**src/rtl/hub75_pkg.sv**
```systemverilog
// Shared types and helpers for the HUB75 binary-coded-modulation scanner.
package hub75_pkg;

  typedef enum logic [2:0] {
    ST_IDLE,
    ST_SHIFT,
    ST_BLANK,
    ST_LATCH,
    ST_DISPLAY
  } state_e;

  // Column period phases: framebuffer read issued, then read data captured.
  localparam int PH_READ    = 0;
  localparam int PH_CAPTURE = 1;

  // Pixels are packed {R,G,B}, each channel 'bits' wide, zero-padded to 24 bits.
  function automatic int field_off(input int bits, input int chan);
    return (2 - chan) * bits;
  endfunction

  function automatic logic [2:0] rgb_bits(input logic [23:0] px, input int bits,
                                          input int plane);
    return {px[field_off(bits, 0) + plane],
            px[field_off(bits, 1) + plane],
            px[field_off(bits, 2) + plane]};
  endfunction

endpackage

```
**src/rtl/hub75_bcm_timer.sv**
```systemverilog
// Display-period timer: loads plane length and on-time at DISPLAY entry,
// then counts both down, driving the panel nOE directly from a flop.
module hub75_bcm_timer #(
  parameter int BITS      = 8,
  parameter int BASE_TIME = 32,
  parameter int PL_W      = 3
) (
  input  logic            clk,
  input  logic            rst,
  input  logic            load_i,
  input  logic [PL_W-1:0] plane_i,
  input  logic [7:0]      brightness_i,
  output logic            noe_o,
  output logic            done_o
);
  import hub75_pkg::*;

  localparam int CNT_W  = $clog2(BASE_TIME) + BITS;
  localparam int PROD_W = CNT_W + 9;

  logic [CNT_W-1:0]  period;
  logic [8:0]        bri_p1;
  logic [PROD_W-1:0] prod;
  logic [CNT_W-1:0]  on_val;
  logic [CNT_W-1:0]  cnt_q, on_q;
  logic              noe_q;

  assign period = CNT_W'(BASE_TIME) << plane_i;
  assign bri_p1 = {1'b0, brightness_i} + 9'd1;
  assign prod   = PROD_W'(period) * PROD_W'(bri_p1);
  assign on_val = CNT_W'(prod >> 8);

  always_ff @(posedge clk) begin
    if (rst) begin
      cnt_q <= '0;
      on_q  <= '0;
      noe_q <= 1'b1;
    end else if (load_i) begin
      cnt_q <= period;
      on_q  <= on_val;
      noe_q <= (on_val == '0);
    end else if (cnt_q != '0) begin
      cnt_q <= cnt_q - CNT_W'(1);
      on_q  <= (on_q != '0) ? on_q - CNT_W'(1) : '0;
      // Blank after the on-time runs out, and always once the period ends.
      noe_q <= (cnt_q == CNT_W'(1)) || (on_q <= CNT_W'(1));
    end
  end

  assign noe_o  = noe_q;
  assign done_o = (cnt_q == CNT_W'(1));

endmodule

```
**src/rtl/hub75_bcm_driver.sv**
```systemverilog
// HUB75 panel scanner: shifts one bit-plane per row, latches it, then shows it
// for BASE_TIME<<plane cycles scaled by brightness. All pin outputs are flops.
module hub75_bcm_driver #(
  parameter int COLS      = 64,
  parameter int ROWS      = 64,
  parameter int BITS      = 8,
  parameter int CLK_DIV   = 2,
  parameter int BASE_TIME = 32,
  parameter int COL_W     = $clog2(COLS),
  parameter int ROW_W     = $clog2(ROWS/2)
) (
  input  logic                   clk,
  input  logic                   rst,
  input  logic                   en,
  input  logic [7:0]             brightness,
  output logic                   rd_en,
  output logic [ROW_W+COL_W-1:0] rd_addr,
  input  logic [3*BITS-1:0]      rd_data_top,
  input  logic [3*BITS-1:0]      rd_data_bot,
  output logic [2:0]             to_screen_RGB0,
  output logic [2:0]             to_screen_RGB1,
  output logic                   to_screen_CLK,
  output logic [ROW_W-1:0]       to_screen_ABCDE,
  output logic                   to_screen_LATCH,
  output logic                   to_screen_nOE,
  output logic                   frame_start
);
  import hub75_pkg::*;

  localparam int PH_W = $clog2(2*CLK_DIV);
  localparam int PL_W = (BITS > 1) ? $clog2(BITS) : 1;
  localparam logic [PH_W-1:0]  PH_LAST  = PH_W'(2*CLK_DIV - 1);
  localparam logic [PH_W-1:0]  PH_HI    = PH_W'(CLK_DIV);
  localparam logic [COL_W-1:0] COL_LAST = COL_W'(COLS - 1);
  localparam logic [ROW_W-1:0] ROW_LAST = ROW_W'(ROWS/2 - 1);
  localparam logic [PL_W-1:0]  PL_LAST  = PL_W'(BITS - 1);

  state_e                   state_q, state_d;
  logic [PH_W-1:0]          ph_q, ph_d;
  logic [COL_W-1:0]         col_q, col_d;
  logic [ROW_W-1:0]         row_q, row_d;
  logic [PL_W-1:0]          plane_q, plane_d;
  logic                     fs_q, fs_d;
  logic                     rd_en_q, rd_en_d;
  logic [ROW_W+COL_W-1:0]   rd_addr_q, rd_addr_d;
  logic                     sclk_q, sclk_d;
  logic                     latch_q, latch_d;
  logic [ROW_W-1:0]         abcde_q, abcde_d;
  logic [2:0]               rgb0_q, rgb0_d, rgb1_q, rgb1_d;
  logic                     tmr_noe, tmr_done;

  hub75_bcm_timer #(
    .BITS      (BITS),
    .BASE_TIME (BASE_TIME),
    .PL_W      (PL_W)
  ) u_timer (
    .clk          (clk),
    .rst          (rst),
    .load_i       (state_q == ST_LATCH),
    .plane_i      (plane_q),
    .brightness_i (brightness),
    .noe_o        (tmr_noe),
    .done_o       (tmr_done)
  );

  always_comb begin
    state_d = state_q;
    ph_d    = ph_q;
    col_d   = col_q;
    row_d   = row_q;
    plane_d = plane_q;
    fs_d    = 1'b0;
    case (state_q)
      ST_IDLE: begin
        if (en) begin
          state_d = ST_SHIFT;
          ph_d    = '0;
          col_d   = '0;
          row_d   = '0;
          plane_d = '0;
          fs_d    = 1'b1;
        end
      end
      ST_SHIFT: begin
        if (ph_q == PH_LAST) begin
          ph_d = '0;
          if (col_q == COL_LAST) begin
            col_d   = '0;
            state_d = ST_BLANK;
          end else begin
            col_d = col_q + COL_W'(1);
          end
        end else begin
          ph_d = ph_q + PH_W'(1);
        end
      end
      ST_BLANK: state_d = ST_LATCH;
      ST_LATCH: state_d = ST_DISPLAY;
      ST_DISPLAY: begin
        // en is only honoured here so a plane is never cut short.
        if (tmr_done) begin
          if (!en) begin
            state_d = ST_IDLE;
          end else begin
            state_d = ST_SHIFT;
            ph_d    = '0;
            col_d   = '0;
            if (plane_q == PL_LAST) begin
              plane_d = '0;
              row_d   = (row_q == ROW_LAST) ? '0 : row_q + ROW_W'(1);
              fs_d    = (row_q == ROW_LAST);
            end else begin
              plane_d = plane_q + PL_W'(1);
            end
          end
        end
      end
      default: state_d = ST_IDLE;
    endcase
  end

  // Pin values are derived from the next state so they line up with state_q.
  always_comb begin
    rd_en_d   = (state_d == ST_SHIFT) && (ph_d == PH_W'(PH_READ));
    rd_addr_d = rd_en_d ? {row_d, col_d} : rd_addr_q;
    sclk_d    = (state_d == ST_SHIFT) && (ph_d >= PH_HI);
    latch_d   = (state_d == ST_LATCH);
    abcde_d   = latch_d ? row_q : abcde_q;
    rgb0_d    = rgb0_q;
    rgb1_d    = rgb1_q;
    if (state_q == ST_SHIFT && ph_q == PH_W'(PH_CAPTURE)) begin
      rgb0_d = rgb_bits(24'(rd_data_top), BITS, int'(plane_q));
      rgb1_d = rgb_bits(24'(rd_data_bot), BITS, int'(plane_q));
    end
  end

  always_ff @(posedge clk) begin
    if (rst) begin
      state_q   <= ST_IDLE;
      ph_q      <= '0;
      col_q     <= '0;
      row_q     <= '0;
      plane_q   <= '0;
      fs_q      <= 1'b0;
      rd_en_q   <= 1'b0;
      rd_addr_q <= '0;
      sclk_q    <= 1'b0;
      latch_q   <= 1'b0;
      abcde_q   <= '0;
      rgb0_q    <= '0;
      rgb1_q    <= '0;
    end else begin
      state_q   <= state_d;
      ph_q      <= ph_d;
      col_q     <= col_d;
      row_q     <= row_d;
      plane_q   <= plane_d;
      fs_q      <= fs_d;
      rd_en_q   <= rd_en_d;
      rd_addr_q <= rd_addr_d;
      sclk_q    <= sclk_d;
      latch_q   <= latch_d;
      abcde_q   <= abcde_d;
      rgb0_q    <= rgb0_d;
      rgb1_q    <= rgb1_d;
    end
  end

  assign rd_en           = rd_en_q;
  assign rd_addr         = rd_addr_q;
  assign to_screen_RGB0  = rgb0_q;
  assign to_screen_RGB1  = rgb1_q;
  assign to_screen_CLK   = sclk_q;
  assign to_screen_ABCDE = abcde_q;
  assign to_screen_LATCH = latch_q;
  assign to_screen_nOE   = tmr_noe;
  assign frame_start     = fs_q;

endmodule

```
**config.mk**
```make
export PLATFORM = ihp-sg13g2
export DESIGN_NAME = hub75_bcm_driver
export DESIGN_NICKNAME = d
export VERILOG_FILES = /design/src/rtl/hub75_pkg.sv /design/src/rtl/hub75_bcm_timer.sv /design/src/rtl/hub75_bcm_driver.sv
export SDC_FILE = /design/constraint.sdc
export NUM_CORES = 1
export LEC_CHECK = 0
export BUFFER_PORTS_ARGS = -buffer_cell sg13g2_buf_2
export CAP_MARGIN = 20
export CORE_ASPECT_RATIO = 0.6
export CORE_MARGIN = 17
export CORE_UTILIZATION = 25
export CTS_CLUSTER_DIAMETER = 30
export CTS_CLUSTER_SIZE = 5
export DETAILED_ROUTE_END_ITERATION = 8
export MAX_ROUTING_LAYER = Metal4
export PLACE_DENSITY = 0.39
export SETUP_SLACK_MARGIN = 0.05
export SYNTH_ARGS = -nofsm -noshare
export SYNTH_HDL_FRONTEND = slang
export SYNTH_SLANG_ARGS = --single-unit
```
**constraint.sdc**
```tcl
create_clock -name clk -period 2 [get_ports clk]
set_input_delay 0.4 -clock clk [delete_from_list [all_inputs] [get_ports clk]]
set_output_delay 0.4 -clock clk [all_outputs]
set_load 0.005 [all_outputs]
```
==> reports/summary.txt <==
Synth Warn # -> 1
largest net degree at the start of global routing -> 17
Final setup viols -> 0
Final period util -> 0.855
Worst Max-Slew Pin Slew -> 0.337 ns
Initial DRT Pass Iterations -> 4
NumNets Final -> 901
CP arrival -> 1.88 ns
Synth top area share -> 0.359
Hold Crit Depth -> 2
input/output buffers -> 85
Worst Hold Margin -> 0.301 ns
dpl cells -> 823
clock tree root driver cell -> buf_8
Die ar. -> 0.0543 mm2
Final Hold Vio Count -> 0
Starting Density -> 0.254
initial antenna violation count -> 0
worst hold path type -> reg2reg
DRT iter0 DRCs -> 194
clk_skew -> 0.00285 ns
startpoint types -> flop
hold buffers post-CTS -> 0
DRT Wirelength -> 23900 um
CTS max path bufs -> 2
number of max-cap violations -> 0
hold path start -> to_screen_ABCDE[2]$_SDFFE_PP0P_
Wirelength per Cell -> 28.2 um
HPWL Detailed -> 19500 um
Core Region -> 0.0386 mm2
fraction of layout cells with a size suffix above 1 -> 0.160
GPL Wtd Cong -> 0.714
first-pass GRT wire length -> 37900 um
FF-to-FF path depth -> 9
CTS clk-pin slew, worst paths -> 0.03 ns
post-synth top area cell -> dfrbpq_1
RSZ-0062 raised after global routing -> no
VDD IR max -> 0.00951 V
Clock Sinks -> 72
cts bufs inserted -> 17
outcome -> finished with violations
Req. time, crit path -> 2.17 ns
io pins -> 86
pre-CTS WS -> 0.107 ns
register area share after synthesis -> 0.359
failing checks -> max-fanout violations
vias post-DR -> 5174
H-tree levels -> 4
min cycle time layout -> 1.71 ns
Slew Viols, Final -> 0
fin cells -> 848
Layout area overhead -> 18.2%
reg2reg start -> plane_q[1]$_SDFFE_PP0P_
n_diodes -> 0
leak pwr -> 1730 nW
top area cells in the synthesized netlist -> dfrbpq_1, a21oi_1, nor2_1
Seq cells post-synth -> 72
setup bufs post-CTS -> 0
Worst Setup SP -> plane_q[1]$_SDFFE_PP0P_
Via density -> 6.10
TNS Setup -> 0 ns
post-cts repair resize count -> 0
CTS tree -> built
fin worst setup slack -> 0.289 ns
DIE WIDTH -> 290 um
R2R Path End -> u_timer.noe_o$_SDFFE_PP1P_
Post-synth top cells -> nor2_1, a21oi_1, dfrbpq_1, nand2_1, o21ai_1
number of global-route vias before repair -> 5757
PD cells -> 483 mW/mm2
Row Count -> 40
count leader, synth -> nor2_1
ys flop type -> dfrbpq_1
Tapcells -> 0
Final Total Pwr -> 0.00561 W
crit-path max FO -> 8
Routed Antenna Nets -> 0
post-synthesis cell type count -> 40
Cell Area, Synth -> 0.00982 mm2
Cells after Synth -> 659
Total GRT Usage -> 0.0821
max-fanout violation count -> 1
drc violations -> 0
fmax -> 585 MHz
grt ovf -> 0
worst skew pair latency -> 0.29 ns
Avg Cell Area, Syn -> 14.9 um2
Register-to-Register Setup Slack -> 0.29 ns
Hold EP -> to_screen_ABCDE[2]$_SDFFE_PP0P_
critical path endpoint category -> flop
relative slew slack -> 0.866
Die Height -> 187 um
Crit Path Class -> reg2reg
where the power goes:
group / switching (W) / internal [W]
combinational: 0.000824 / 0.000646
clock: 0.000532 / 0.00121
sequential: 0.000131 / 0.00226
total: 0.00149 / 0.00412
per-layer routing:
layer | vias to the layer above | wire [um] | part of all wire | track usage
Metal5 | - | 0 | 0 | -
Metal4 | 0 | 372 | 0.016 | 0
Metal3 | 83 | 12500 | 0.52 | 0.113
Metal2 | 2395 | 11000 | 0.46 | 0.125
Metal1 | 2696 | - | - | -
kinds of logic (layout without fill, tap and decap cells):
logic type | count (synthesis) | in the layout | synth area share
other | 1 | 72 | 0.000739
flip-flops | 72 | 72 | 0.359
buffers and inverters | 79 | 197 | 0.0987
XOR/XNOR | 11 | 11 | 0.0163
AND/OR/NAND/NOR | 320 | 320 | 0.300
multiplexers | 23 | 23 | 0.0691
AO/OA/AOI/OAI | 153 | 153 | 0.156
state kept, by name, summed over array words and instances (netlist names), 5 cells and up:
signal and flops:
rd_addr 11, u_timer.cnt_q 13, col_q 6, u_timer.on_q 13, row_q 5, to_screen_ABCDE 5
final cells by class:
| cell class | instances | area [um2] |
|---|---|---|
| fill | 2673 | 27000 |
| multi-input combinational | 507 | 5310 |
| sequential | 72 | 3530 |
| timing repair buffer | 154 | 1350 |
| clock buffer | 17 | 749 |
| tie | 72 | 523 |
| inverter | 18 | 99.8 |
| clock inverter | 8 | 43.5 |
worst max path at each step:
| stage | endpoint |
|---|---|
| final | u_timer.noe_o$_SDFFE_PP1P_ |
| after global routing | rd_addr[2]$_SDFFE_PP0P_ |
| after CTS | rd_addr[2]$_SDFFE_PP0P_ |
| after floorplan | u_timer.noe_o$_SDFFE_PP1P_ |
| after global placement | u_timer.noe_o$_SDFFE_PP1P_ |
| after detailed placement | u_timer.noe_o$_SDFFE_PP1P_ |
metrics by stage:
step / util / area, um2
finish: 0.301 / 11600
global route: 0.301 / 11600
CTS: 0.301 / 11600
detailed placement: 0.280 / 10800
global placement: 0.280 / 10800
floorplan: - / 10300
critical path, cell delays in order, from the launching register on:
cell	delay, ns
dfrbpq_1	0.22
buf_2	0.15
buf_2	0.15
nand2_1	0.08
mux2_1	0.16
nand4_1	0.08
nand4_1	0.26
nor4_1	0.21
nand4_1	0.16
o21ai_1	0.10
layout by cell type, fill, tap and decap left out, types with 27 or more instances in the layout:
cell type,n
nor3_1,27
buf_2,91
a21oi_1,74
and2_1,27
tiehi,72
nor2_1,75
o21ai_1,40
dfrbpq_1,72
nand2_1,69
buf_1,59
Power figures use the tool's default switching activity.
